## src/rtl/jlapane_div4_if.sv

```systemverilog
// rtl/jlapane_div4_if.sv - start/operand/result bundle for the 8-by-4 restoring divider
interface jlapane_div4_if;
  logic       start;
  logic [7:0] dividend;
  logic [3:0] divisor;
  logic [7:0] quotient;
  logic [3:0] remainder;
  logic       busy;
  logic       done;
  logic       div_by_zero;

  // Requester side: issues start with operands, observes results.
  modport master (
    output start, dividend, divisor,
    input  quotient, remainder, busy, done, div_by_zero
  );

  // Divider side.
  modport slave (
    input  start, dividend, divisor,
    output quotient, remainder, busy, done, div_by_zero
  );
endinterface

```

## src/rtl/jlapane_div4.sv

```systemverilog
// rtl/jlapane_div4.sv - 8-bit by 4-bit restoring divider, one quotient bit per cycle (option macro JLAPANE_DIV4_DBZ_EN: fast divide-by-zero)
module jlapane_div4 (
  input  logic          clk,
  input  logic          rst_n,
  jlapane_div4_if.slave bus
);

  typedef enum logic [1:0] {
    IDLE = 2'd0,
    CALC = 2'd1,
    DONE = 2'd2
  } state_t;

  state_t     state, state_nxt;

  // Working registers: dvd_q shifts dividend bits out of its MSB while
  // quotient bits enter at its LSB, so after 8 steps it holds the quotient.
  logic [7:0] dvd_q;
  logic [3:0] dvs_q;
  logic [3:0] rem_q;
  logic [2:0] cnt_q;

  // Result registers, held from one done to the next.
  logic [7:0] quo_q;
  logic [3:0] rmd_q;

  logic       accept;
  logic       last_iter;
  logic       fast_dbz;
  logic [4:0] shifted;
  logic       qbit;
  logic [3:0] rem_nxt;
  logic [7:0] dvd_nxt;

  // DONE is not busy, so a start in the done cycle chains straight into CALC.
  assign accept    = bus.start && (state != CALC);
  assign last_iter = (cnt_q == 3'd7);

  // 5-bit trial remainder: previous remainder with the next dividend bit appended.
  // When the trial succeeds the difference is below the divisor, so the
  // 4-bit subtraction is exact. A zero divisor always succeeds, giving
  // quotient 0xFF and leaving dividend[3:0] as the remainder.
  assign shifted = {rem_q, dvd_q[7]};
  assign qbit    = (shifted >= {1'b0, dvs_q});
  assign rem_nxt = qbit ? (shifted[3:0] - dvs_q) : shifted[3:0];
  assign dvd_nxt = {dvd_q[6:0], qbit};

`ifdef JLAPANE_DIV4_DBZ_EN
  logic dbz_q;

  assign fast_dbz = (dvs_q == 4'd0);
`else
  assign fast_dbz = 1'b0;
`endif

  // State register.
  always_ff @(posedge clk or negedge rst_n) begin
    if (!rst_n) begin
      state <= IDLE;
    end else begin
      state <= state_nxt;
    end
  end

  // Next-state logic: 8 CALC cycles (or 1 with fast zero-divisor), one DONE cycle.
  always_comb begin
    state_nxt = state;
    case (state)
      IDLE: begin
        if (bus.start) begin
          state_nxt = CALC;
        end
      end
      CALC: begin
        if (fast_dbz || last_iter) begin
          state_nxt = DONE;
        end
      end
      DONE: begin
        if (bus.start) begin
          state_nxt = CALC;
        end else begin
          state_nxt = IDLE;
        end
      end
      default: begin
        state_nxt = IDLE;
      end
    endcase
  end

  // Operand latch and shift-subtract iteration; results load on the last step.
  always_ff @(posedge clk or negedge rst_n) begin
    if (!rst_n) begin
      dvd_q <= 8'd0;
      dvs_q <= 4'd0;
      rem_q <= 4'd0;
      cnt_q <= 3'd0;
      quo_q <= 8'd0;
      rmd_q <= 4'd0;
    end else if (accept) begin
      dvd_q <= bus.dividend;
      dvs_q <= bus.divisor;
      rem_q <= 4'd0;
      cnt_q <= 3'd0;
    end else if (state == CALC) begin
      if (fast_dbz) begin
        // No iteration has run, so dvd_q still holds the original dividend.
        quo_q <= 8'hFF;
        rmd_q <= dvd_q[3:0];
      end else begin
        dvd_q <= dvd_nxt;
        rem_q <= rem_nxt;
        cnt_q <= cnt_q + 3'd1;
        if (last_iter) begin
          quo_q <= dvd_nxt;
          rmd_q <= rem_nxt;
        end
      end
    end
  end

`ifdef JLAPANE_DIV4_DBZ_EN
  // Divide-by-zero flag, updated alongside the results.
  always_ff @(posedge clk or negedge rst_n) begin
    if (!rst_n) begin
      dbz_q <= 1'b0;
    end else if (!accept && (state == CALC)) begin
      if (fast_dbz) begin
        dbz_q <= 1'b1;
      end else if (last_iter) begin
        dbz_q <= 1'b0;
      end
    end
  end

  assign bus.div_by_zero = dbz_q;
`else
  assign bus.div_by_zero = 1'b0;
`endif

  assign bus.quotient  = quo_q;
  assign bus.remainder = rmd_q;
  assign bus.busy      = (state == CALC);
  assign bus.done      = (state == DONE);

endmodule

```

## src/flat_wrapper.sv

```systemverilog
// flat-port wrapper written by rule: the top's interface ports become plain ports
module jlapane_div4_flat 
  (clk, rst_n, bus_start, bus_dividend, bus_divisor, bus_quotient, bus_remainder, bus_busy, bus_done, bus_div_by_zero);
  jlapane_div4_if bus_i ();
  input  logic clk;
  input  logic rst_n;
  input wire logic [$bits(bus_i.start)-1:0] bus_start;
  input wire logic [$bits(bus_i.dividend)-1:0] bus_dividend;
  input wire logic [$bits(bus_i.divisor)-1:0] bus_divisor;
  output wire logic [$bits(bus_i.quotient)-1:0] bus_quotient;
  output wire logic [$bits(bus_i.remainder)-1:0] bus_remainder;
  output wire logic [$bits(bus_i.busy)-1:0] bus_busy;
  output wire logic [$bits(bus_i.done)-1:0] bus_done;
  output wire logic [$bits(bus_i.div_by_zero)-1:0] bus_div_by_zero;
  assign bus_i.start = bus_start;
  assign bus_i.dividend = bus_dividend;
  assign bus_i.divisor = bus_divisor;
  assign bus_quotient = bus_i.quotient;
  assign bus_remainder = bus_i.remainder;
  assign bus_busy = bus_i.busy;
  assign bus_done = bus_i.done;
  assign bus_div_by_zero = bus_i.div_by_zero;
  jlapane_div4 u_core (.clk(clk), .rst_n(rst_n), .bus(bus_i));
endmodule
```

## config.mk

```make
export PLATFORM = asap7
export DESIGN_NAME = jlapane_div4_flat
export DESIGN_NICKNAME = d
export VERILOG_FILES = /design/src/rtl/jlapane_div4_if.sv /design/src/rtl/jlapane_div4.sv /design/src/flat_wrapper.sv
export SDC_FILE = /design/constraint.sdc
export NUM_CORES = 1
export LEC_CHECK = 0
export BUFFER_PORTS_ARGS = -buffer_cell BUFx2_ASAP7_75t_R
export CORE_ASPECT_RATIO = 1.4
export CORE_MARGIN = 1.5
export CORE_UTILIZATION = 63
export CORNER = BC
export CTS_BUF_LIST = BUFx2_ASAP7_75t_R BUFx4_ASAP7_75t_R BUFx8_ASAP7_75t_R
export CTS_CLUSTER_SIZE = 28
export DETAILED_ROUTE_END_ITERATION = 8
export GPL_TIMING_DRIVEN = 0
export PLACE_DENSITY = 0.85
export REMOVE_ABC_BUFFERS = 1
export SYNTH_ARGS = -nofsm -noshare
export SYNTH_HDL_FRONTEND = slang
export SYNTH_SLANG_ARGS = --single-unit
```

## constraint.sdc

```tcl
# times in ps, capacitances in fF
create_clock -name clk -period 595 [get_ports clk]
set_clock_uncertainty 15 [all_clocks]
set_input_delay 29.75 -clock clk [delete_from_list [all_inputs] [get_ports clk]]
set_output_delay 29.75 -clock clk [all_outputs]
set_load 5 [all_outputs]
```

==> key figures, run 1 <==
Placement
  • GPL Wtd Cong: 0.533
  • Placed cell area: 30.1 sq um
  • PortBufs: 28
  • Post-DP HPWL: 357 microns
  • Cell count after placement: 285

Detailed routing
  • Vias: 1895
  • Pre-Repair DR Iteration Count: 3
  • Via-to-Cell Ratio: 6.25
  • Post-route DRC: 0
  • Final WL: 492 microns
  • Routed length on M3: 277 microns
  • 1st-iter DRT viols: 41
  • M4 wire length: 46 microns
  • Final ANT Viol Nets: 0
  • Wl on M2: 155 microns
  • DR WL/cell: 1.62 microns
  • DR top layer: M5

Finish
  • Fillers: 185
  • Leading cell type in the layout, fill and taps excluded: BUFx2
  • Diode count: 0
  • Final #Nets: 264
  • Post-Layout Cell Count: 303
  • Design area: 31.5 sq um
  • Final Util: 0.800
  • Syn-to-layout area delta: 21.8%
  • Share of layout cells above drive strength 1: 0.321
  • Most frequent cells in the layout: BUFx2, DFFASRHQNx1, TIEHIx1

Critical path
  • Worst-path fanout max: 20
  • CP Capture Type: primary output
  • R2R Setup Slk: 336 ps
  • Req. time, crit path: 550 ps
  • Worst Setup Path Type: flip-flop to primary output
  • Worst Setup Start Kind: flip-flop
  • Worst Path Arrival: 265 ps

Floorplanning
  • DIE HEIGHT: 10.6 microns
  • Row count: 27
  • CORE AREA: 39.4 sq um
  • Die Span X: 8.41 microns
  • Initial Utilization: 0.656
  • Die ar.: 89.0 sq um
  • I/O pins: 30

Global routing
  • Vias in the first global route: 1843
  • First-pass GRT wire length: 825 microns
  • Tot GR Track Use: 0.0707
  • Grt total ovfl: 0
  • Pin count of the biggest net entering global routing: 34

Clock network
  • Worst-path clk slew: 23 ps
  • Clk buf depth: 2
  • Clock sink total: 33
  • Post-CTS Resized: 0
  • CTS Buf Count: 5
  • Clock root cell: BUFx2
  • CTS H-tree lvls: 2
  • Worst skew pair latency: 38 ps
  • CTS tree: built

STA
  • Sum Neg Setup Slack: 0 ps
  • Rel. slew slack: 0.669
  • RSZ-0062 raised after global routing: false
  • Fin. Hold Viols: 0
  • Crit path time final: 310 ps
  • Fin crit share: 0.521
  • Final setup vio count: 0
  • Max Slew Vio Count: 0
  • Max frequency: 3220 MHz
  • Worst Tran Pin Value: 106 ps

Yosys
  • Yosys top cell by area: DFFASRHQNx1
  • Post-synthesis sequential area ratio: 0.484
  • Post-Synthesis Cells: 180
  • Avg Synthesized Cell Area: 0.144 sq um
  • Post-synthesis register bit count: 33
  • Post-synth top area share: 0.484
  • Synth area leaders: DFFASRHQNx1, NAND2x1, OA211x2, AO21x1, OA21x2
  • Synth warnings: 1
  • Synth Cell Area: 25.8 sq um
  • Number of library cell types mapped by synthesis: 30

Pwr
  • Tot Pwr: 0.510 mW
  • Clock power frac: 0.100
  • VDD IR-drop max: 7.53 mV
  • Internal: 0.293 mW
  • Net Sw Power: 0.217 mW
  • Logic pwr share: 0.539
  • Leak pwr: 14.5 nW
  • Power share of the sequential group: 0.362
  • Sw Ratio: 0.426
  • Power per cell area: 16200 nW/um^2

Outcome
  • Outcome: finished clean

Flow run
  • Number of max-cap violations: 0

Hold path
  • Worst hold path type: input port to flip-flop
## worst paths after layout
path / start / to / depth (start not counted)
max: u_core.state[0] / bus_busy / 4
min: bus_dividend[1] / u_core.dvd_q[1] / 4
max reg2reg: u_core.state[0] / u_core.rem_q[1] / 5
min reg2reg: u_core.dvd_q[1] / u_core.dvd_q[2] / 1
max in group asynchronous: rst_n / u_core.cnt_q[0] / 2
min in group asynchronous: rst_n / u_core.bus.quotient[1] / 2
## what timing repair did
item	4_1_cts	5_1_grt
endpoints found under the hold margin	37	5
setup buffers	0	0
hold buffers	5	5
endpoints found under the setup margin	0	0
## power by group through the flow
stage                     registers (mW)  logic, mW  clock network (mW)
after CTS                          0.184      0.274              0.0507
after global routing               0.187      0.286              0.0529
after detailed placement           0.187      0.272                   0
final                              0.184      0.275              0.0508
after floorplan                    0.181      0.229                   0
after global placement             0.185      0.266                   0
## per-layer routing
metal,vias to the layer above,global-route usage
M7,-,0
M6,0,0
M5,0,0.0203
M4,20,0.0279
M3,127,0.152
M2,1048,0.142
M1,700,-
## per-stage QoR
| step | worst slack, ps | hold slack [ps] |
|---|---|---|
| 2_1_floorplan | 362 | -2.15 |
| 3_3_place_gp | 336 | 27.6 |
| 3_5_place_dp | 332 | 28.4 |
| 4_1_cts | 287 | 0.109 |
| 5_1_grt | 274 | 0.287 |
| 6_report | 285 | 1.44 |
## kinds of logic after synthesis
family | Yosys count | synth area share
simple gates | 53 | 0.184
compound gates | 52 | 0.220
buf+inv | 36 | 0.0818
flops | 33 | 0.484
xor+xnor | 3 | 0.0192
other cells | 2 | 0.00339
fa+ha+maj | 1 | 0.00790
## flip-flops by register name, summed over array words and instances, names as in the netlist
register,count
u_core.bus.quotient,8
u_core.dvd_q,8
u_core.bus.remainder,4
u_core.dvs_q,4
u_core.rem_q,4
u_core.cnt_q,3
u_core.state,2
## synth_stat cells, drive strengths merged
cell type,count
AND2,6
AND3,10
AND4,3
AO21,12
AO22,3
AO221,1
AO32,3
AOI21,8
AOI22,1
BUF,9
DFFASRHQN,33
FA,1
INV,27
NAND2,21
NAND3,1
NOR2,3
OA21,10
OA211,11
OAI21,3
OR2,1
OR3,8
TIEHI,1
TIELO,1
XNOR2,1
XOR2,2
## critical path: stages (launching register included)
cell and delay, ps:
DFFASRHQNx1 51, INVx1 18, NAND2x1 53, INVx1 65, BUFx2 37
## final cells by class
class | instances | area [sq um] | area share
multi-input cells | 109 | 11.1 | 0.353
flip-flops and latches | 33 | 12.5 | 0.397
repair buffers | 38 | 2.77 | 0.0880
clock inverters | 1 | 0.0729 | 0.00232
well taps | 54 | 1.57 | 0.0500
clock buffers | 7 | 0.612 | 0.0195
tie cells | 34 | 1.49 | 0.0472
inverters | 27 | 1.33 | 0.0421
Power figures use the tool's default switching activity.
==> inputs of run 2 (changes only) <==
--- a/config.mk
+++ b/config.mk
@@ -8,13 +8,13 @@
 export BUFFER_PORTS_ARGS = -buffer_cell BUFx2_ASAP7_75t_R
 export CORE_ASPECT_RATIO = 1.4
 export CORE_MARGIN = 1.5
-export CORE_UTILIZATION = 63
+export CORE_UTILIZATION = 53
 export CORNER = BC
 export CTS_BUF_LIST = BUFx2_ASAP7_75t_R BUFx4_ASAP7_75t_R BUFx8_ASAP7_75t_R
 export CTS_CLUSTER_SIZE = 28
 export DETAILED_ROUTE_END_ITERATION = 8
 export GPL_TIMING_DRIVEN = 0
-export PLACE_DENSITY = 0.85
+export PLACE_DENSITY = 0.76
 export REMOVE_ABC_BUFFERS = 1
 export SYNTH_ARGS = -nofsm -noshare
 export SYNTH_HDL_FRONTEND = slang
==> constraint.sdc (replaced) <==
# times in ps, capacitances in fF
create_clock -name clk -period 255 [get_ports clk]
set_clock_uncertainty 15 [all_clocks]
set_input_delay 12.75 -clock clk [delete_from_list [all_inputs] [get_ports clk]]
set_output_delay 12.75 -clock clk [all_outputs]
set_load 5 [all_outputs]
==> key figures, run 2 (synthesis gave the netlist of run 1 again) <==
STA
  • Worst Tran Pin Value: 104 ps (-2.28 ps)
  • Fin crit share: 0.937
  • Sum Neg Setup Slack: 0 ps (unchanged)
  • Worst Hold Slack: 3.44 ps (+2.00 ps)
  • Fin. Hold Viols: 0 (unchanged)
  • Final setup vio count: 0 (unchanged)
  • Crit path time final: 239 ps
  • RSZ-0062 raised after global routing: false
  • Rel. slew slack: 0.676 (+0.00713)
  • Max frequency: 4190 MHz
  • Max Slew Vio Count: 0 (unchanged)

Global routing
  • Vias in the first global route: 1813 (-1.6%)
  • Grt total ovfl: 0 (unchanged)
  • Tot GR Track Use: 0.0604 (-0.0103)
  • First-pass GRT wire length: 783 microns (-5.1%)
  • Pin count of the biggest net entering global routing: 34 (unchanged)

Detailed routing
  • M4 wire length: 41 microns (-11%)
  • Pre-Repair DR Iteration Count: 3 (unchanged)
  • 1st-iter DRT viols: 61 (+49%)
  • Final ANT Viol Nets: 0 (unchanged)
  • Post-route DRC: 0 (unchanged)
  • Wl on M2: 155 microns (unchanged)
  • Via-to-Cell Ratio: 5.87 (-6.2%)
  • DR WL/cell: 1.43 microns (-12%)
  • Routed length on M3: 257 microns (-7.2%)
  • Vias: 1918 (+1.2%)
  • Final WL: 469 microns (-4.7%)

Finish
  • Most frequent cells in the layout: BUFx2, DFFASRHQNx1, TIEHIx1
  • Post-Layout Cell Count: 327 (+7.9%)
  • Syn-to-layout area delta: 27.4%
  • Share of layout cells above drive strength 1: 0.375 (+0.0532)
  • Leading cell type in the layout, fill and taps excluded: BUFx2
  • Final #Nets: 282 (+6.8%)
  • Diode count: 0 (unchanged)

Pwr
  • Net Sw Power: 0.499 mW (+130%)
  • Sw Ratio: 0.427 (+0.000903)
  • Power share of the sequential group: 0.367 (+0.005)
  • Internal: 0.669 mW (+130%)
  • Clock power frac: 0.086 (-0.014)
  • VDD IR-drop max: 14.9 mV (+97%)
  • Tot Pwr: 1.17 mW (+130%)
  • Power per cell area: 35500 nW/um^2 (+120%)
  • Leak pwr: 15.3 nW (+5.0%)
  • Logic pwr share: 0.546 (+0.007)

Critical path
  • CP Capture Type: primary output
  • R2r endpoint: u_core.bus.remainder[3]
  • Setup crit end: bus_busy
  • Req. time, crit path: 227 ps (-323 ps)
  • Worst-path fanout max: 20 (unchanged)
  • Crit. Startpoint: u_core.state[0]
  • Reg2reg start: u_core.cnt_q[0]
  • R2R Setup Slk: 21 ps (-316 ps)
  • Worst Setup Start Kind: flip-flop
  • Worst Setup Path Type: flip-flop to primary output
  • Worst Reg-to-Reg Cells: 6 (+1)
  • Worst Path Arrival: 211 ps (-54 ps)

Outcome
  • Outcome: finished clean

Floorplanning
  • Initial Utilization: 0.542 (-0.114)
  • Die ar.: 100 sq um (+13%)
  • Die Span X: 8.90 microns (+5.8%)
  • DIE HEIGHT: 11.3 microns (+6.5%)
  • I/O pins: 30 (unchanged)
  • Row count: 30 (+11%)
  • CORE AREA: 47.7 sq um (+21%)

Placement
  • Post-DP HPWL: 324 microns (-9.3%)
  • PortBufs: 28 (unchanged)
  • GPL Wtd Cong: 0.513 (-3.8%)
  • Cell count after placement: 291 (+2.1%)

Clock network
  • CTS Buf Count: 5 (unchanged)
  • Worst-path clk slew: 23 ps (about the same)
  • Post-CTS Setup Repair Bufs: 0 (unchanged)
  • Worst skew pair latency: 38 ps (about the same)
  • Clock sink total: 33 (unchanged)
  • Clk buf depth: 2 (unchanged)
  • CTS H-tree lvls: 2 (unchanged)
  • Clock root cell: BUFx2
  • CTS tree: built

Flow run
  • Number of max-cap violations: 0 (unchanged)

Hold path
  • Worst hold path type: input port to flip-flop
## run 2: worst min-delay path by stage
stage,start,endpoint,slack (ps),cells past startpoint
floorplan,rst_n,u_core.bus.quotient[0],-19,0
global placement,rst_n,u_core.bus.quotient[1],20,1
detailed placement,rst_n,u_core.bus.quotient[1],20,1
CTS,bus_divisor[1],u_core.dvs_q[1],2,5
global route,bus_divisor[2],u_core.dvs_q[2],3,5
finish,bus_divisor[3],u_core.dvs_q[3],3,5
## run 2: layout make-up
type / instances / area, sq um
clock inverter: 2 / 0.117
clock buffer: 6 / 0.437
fill: 260 / 14.8
multi-input combinational: 109 / 11.2
sequential: 33 / 12.5
inverter: 27 / 1.34
tie: 34 / 1.49
timing repair buffer: 56 / 4.08
tap: 60 / 1.75
## run 2: repair_timing
| action | 4_1_cts | 5_1_grt |
|---|---|---|
| hold buffers | 28 | 0 |
| resized for setup | 2 | 0 |
| endpoints found under the hold margin | 46 | 0 |
| endpoints found under the setup margin | 1 | 0 |
## run 2: layer usage
layer / global-route usage / share of wire
M2: 0.116 / 0.33
M3: 0.134 / 0.55
M4: 0.0236 / 0.087
M5: 0.0185 / 0.032
M6: 0 / 0
M7: 0 / 0
## run 2: metrics by stage
stage	util	setup WS (ps)	cell area [sq um]
floorplan	-	21.9	26.4
global placement	0.634	4.67	30.2
detailed placement	0.634	5.69	30.2
CTS	0.690	19.2	32.9
global route	0.690	7.31	32.9
finish	0.690	16.1	32.9
## run 2: power groups by stage
stage	logic, mW	clock network (mW)	registers, mW
2_1_floorplan	0.535	0	0.423
3_3_place_gp	0.624	0	0.433
3_5_place_dp	0.628	0	0.435
4_1_cts	0.640	0.102	0.429
5_1_grt	0.668	0.107	0.436
6_report	0.638	0.101	0.429
## run 2: worst max-delay path, stage by stage, from the launching register on
cell and delay, ps:
DFFASRHQNx1 50, INVx1 20, NAND2x2 33, INVx2 34, BUFx2 30
==> inputs of run 3 (changes only) <==
--- a/config.mk
+++ b/config.mk
@@ -10,7 +10,7 @@
 export CORE_MARGIN = 1.5
 export CORE_UTILIZATION = 53
 export CORNER = BC
-export CTS_BUF_LIST = BUFx2_ASAP7_75t_R BUFx4_ASAP7_75t_R BUFx8_ASAP7_75t_R
+export CTS_BUF_LIST = BUFx4_ASAP7_75t_R BUFx8_ASAP7_75t_R
 export CTS_CLUSTER_SIZE = 28
 export DETAILED_ROUTE_END_ITERATION = 8
 export GPL_TIMING_DRIVEN = 0
==> key figures, run 3 (synthesis gave the netlist of run 1 again) <==
Outcome
  • Outcome: finished clean

Critical path
  • Max incr delay on CP: 48 ps (-2 ps)
  • Worst Path Arrival: 210 ps (about the same)
  • CP Capture Type: primary output
  • Worst-path fanout max: 20 (unchanged)
  • R2R Setup Slk: 21 ps (about the same)
  • Critical-path cell list: INVx1, NAND2x2, INVx2, BUFx2
  • Worst Setup Start Kind: flip-flop
  • Req. time, crit path: 227 ps (about the same)
  • Slowest-stage cell, CP: DFFASRHQNx1
  • Worst Setup Path Type: flip-flop to primary output

Clock network
  • Clock sink total: 33 (unchanged)
  • CTS tree: built
  • CTS H-tree lvls: 2 (unchanged)
  • Worst-path clk slew: 15 ps (-8 ps)
  • CTS Buf Count: 5 (unchanged)
  • Clk buf depth: 2 (unchanged)
  • Clock root cell: BUFx4
  • Worst skew pair latency: 41 ps (+4 ps)

Pwr
  • Power per cell area: 36100 nW/um^2 (+1.7%)
  • VDD IR-drop max: 16.5 mV (+11%)
  • Leak pwr: 15.5 nW (+1.3%)

Global routing
  • Vias in the first global route: 1832 (+1.0%)
  • Grt total ovfl: 0 (unchanged)
  • Tot GR Track Use: 0.0608 (+0.000361)
  • First-pass GRT wire length: 789 microns (+0.77%)
  • Pin count of the biggest net entering global routing: 34 (unchanged)

Finish
  • Share of layout cells above drive strength 1: 0.375 (unchanged)
  • Diode count: 0 (unchanged)
  • Fillers: 265 (+1.9%)
  • Final #Nets: 282 (unchanged)
  • Most frequent cells in the layout: BUFx2, DFFASRHQNx1, TIEHIx1
  • Syn-to-layout area delta: 28.0%
  • Leading cell type in the layout, fill and taps excluded: BUFx2
  • Post-Layout Cell Count: 327 (unchanged)

Floorplanning
  • Die Span X: 8.90 microns (unchanged)
  • Row count: 30 (unchanged)
  • DIE HEIGHT: 11.3 microns (unchanged)
  • CORE AREA: 47.7 sq um (unchanged)
  • Die ar.: 100 sq um (unchanged)
  • I/O pins: 30 (unchanged)
  • Initial Utilization: 0.542 (unchanged)

Placement
  • PortBufs: 28 (unchanged)
  • GPL Wtd Cong: 0.513 (unchanged)
  • Cell count after placement: 291 (unchanged)
  • Post-DP HPWL: 324 microns (unchanged)

STA
  • Final setup vio count: 0 (unchanged)
  • Sum Neg Setup Slack: 0 ps (unchanged)
  • Max frequency: 4200 MHz (+0.32%)
  • Fin crit share: 0.934 (-0.00296)
  • Crit path time final: 238 ps (-0.754 ps)
  • Fin. Hold Viols: 0 (unchanged)
  • Worst Tran Pin Value: 112 ps (+8.08 ps)
  • RSZ-0062 raised after global routing: false
  • Rel. slew slack: 0.651 (-0.0253)
  • Max Slew Vio Count: 0 (unchanged)

Detailed routing
  • Vias: 1924 (+0.31%)
  • Final WL: 467 microns (-0.43%)
  • Routed length on M3: 251 microns (-2.3%)
  • DR WL/cell: 1.43 microns (-0.43%)
  • 1st-iter DRT viols: 90 (+48%)
  • Via-to-Cell Ratio: 5.88 (+0.31%)
  • Final ANT Viol Nets: 0 (unchanged)
  • Post-route DRC: 0 (unchanged)
  • Wl on M2: 154 microns (-0.65%)
  • M4 wire length: 44 microns (+7.3%)
  • Pre-Repair DR Iteration Count: 4 (+1)

Hold path
  • Worst hold path type: input port to flip-flop

Flow run
  • Number of max-cap violations: 0 (unchanged)
run 3: cell types whose count changed in the layout (fill, tap and decap cells not counted):
cell   delta
BUFx4     +6
BUFx2     -6
run 3: per-layer routing:
metal / part of all wire / up-vias / track usage
M2: 0.33 / 1059 / 0.117
M1: - / 735 / -
M3: 0.54 / 110 / 0.133
M5: 0.036 / 0 / 0.0202
M7: 0 / - / 0
M6: 0 / 0 / 0
M4: 0.094 / 20 / 0.0248
run 3: layout make-up:
| class | instances | area [sq um] | share of cell area |
|---|---|---|---|
| timing repair buffer | 56 | 4.08 | 0.123 |
| clock buffer | 6 | 0.612 | 0.0185 |
| tie | 34 | 1.49 | 0.0450 |
| sequential | 33 | 12.5 | 0.378 |
| clock inverter | 2 | 0.117 | 0.00353 |
| inverter | 27 | 1.34 | 0.0405 |
| multi-input combinational | 109 | 11.2 | 0.338 |
| tap | 60 | 1.75 | 0.0529 |
run 3: metrics by stage:
| stage | power (mW) | instance area [sq um] | utilization | worst slack [ps] | hold slack (ps) |
|---|---|---|---|---|---|
| 2_1_floorplan | 0.959 | 26.4 | - | 21.9 | -19.2 |
| 3_3_place_gp | 1.06 | 30.2 | 0.634 | 4.67 | 19.5 |
| 4_1_cts | 1.20 | 33.1 | 0.694 | 17.9 | 0.653 |
| 5_1_grt | 1.24 | 33.1 | 0.694 | 6.70 | 1.42 |
| 3_5_place_dp | 1.06 | 30.2 | 0.634 | 5.69 | 19.5 |
| 6_report | 1.19 | 33.1 | 0.694 | 16.8 | 2.15 |
run 3: report_power, final:
group / switching, mW / internal (mW) / total [mW]
registers: 0.0906 / 0.340 / 0.430
clock network: 0.0671 / 0.0586 / 0.126
logic: 0.341 / 0.297 / 0.638
run 3: what timing repair did:
| item | CTS | global route |
|---|---|---|
| setup endpoints to repair | 1 | 0 |
| hold endpoints to repair | 47 | 0 |
| resized for setup | 2 | 0 |
| setup buffers | 0 | 0 |
| hold buffers | 28 | 0 |
run 3: worst paths after layout:
kind,from,endpoint,cells past startpoint
max in group asynchronous,rst_n,u_core.state[0],4
max reg2reg,u_core.cnt_q[0],u_core.bus.remainder[3],6
min,bus_divisor[2],u_core.dvs_q[2],5
min in group asynchronous,rst_n,u_core.bus.quotient[1],4
min reg2reg,u_core.dvd_q[6],u_core.dvd_q[7],1
max,u_core.state[0],bus_busy,4
run 3: worst max-delay path, delay by kind of cell (launching register included):
family                 cells  cell delay [ps]
buffers and inverters      3               84
DFF                        1               48
and+or+nand+nor            1               34
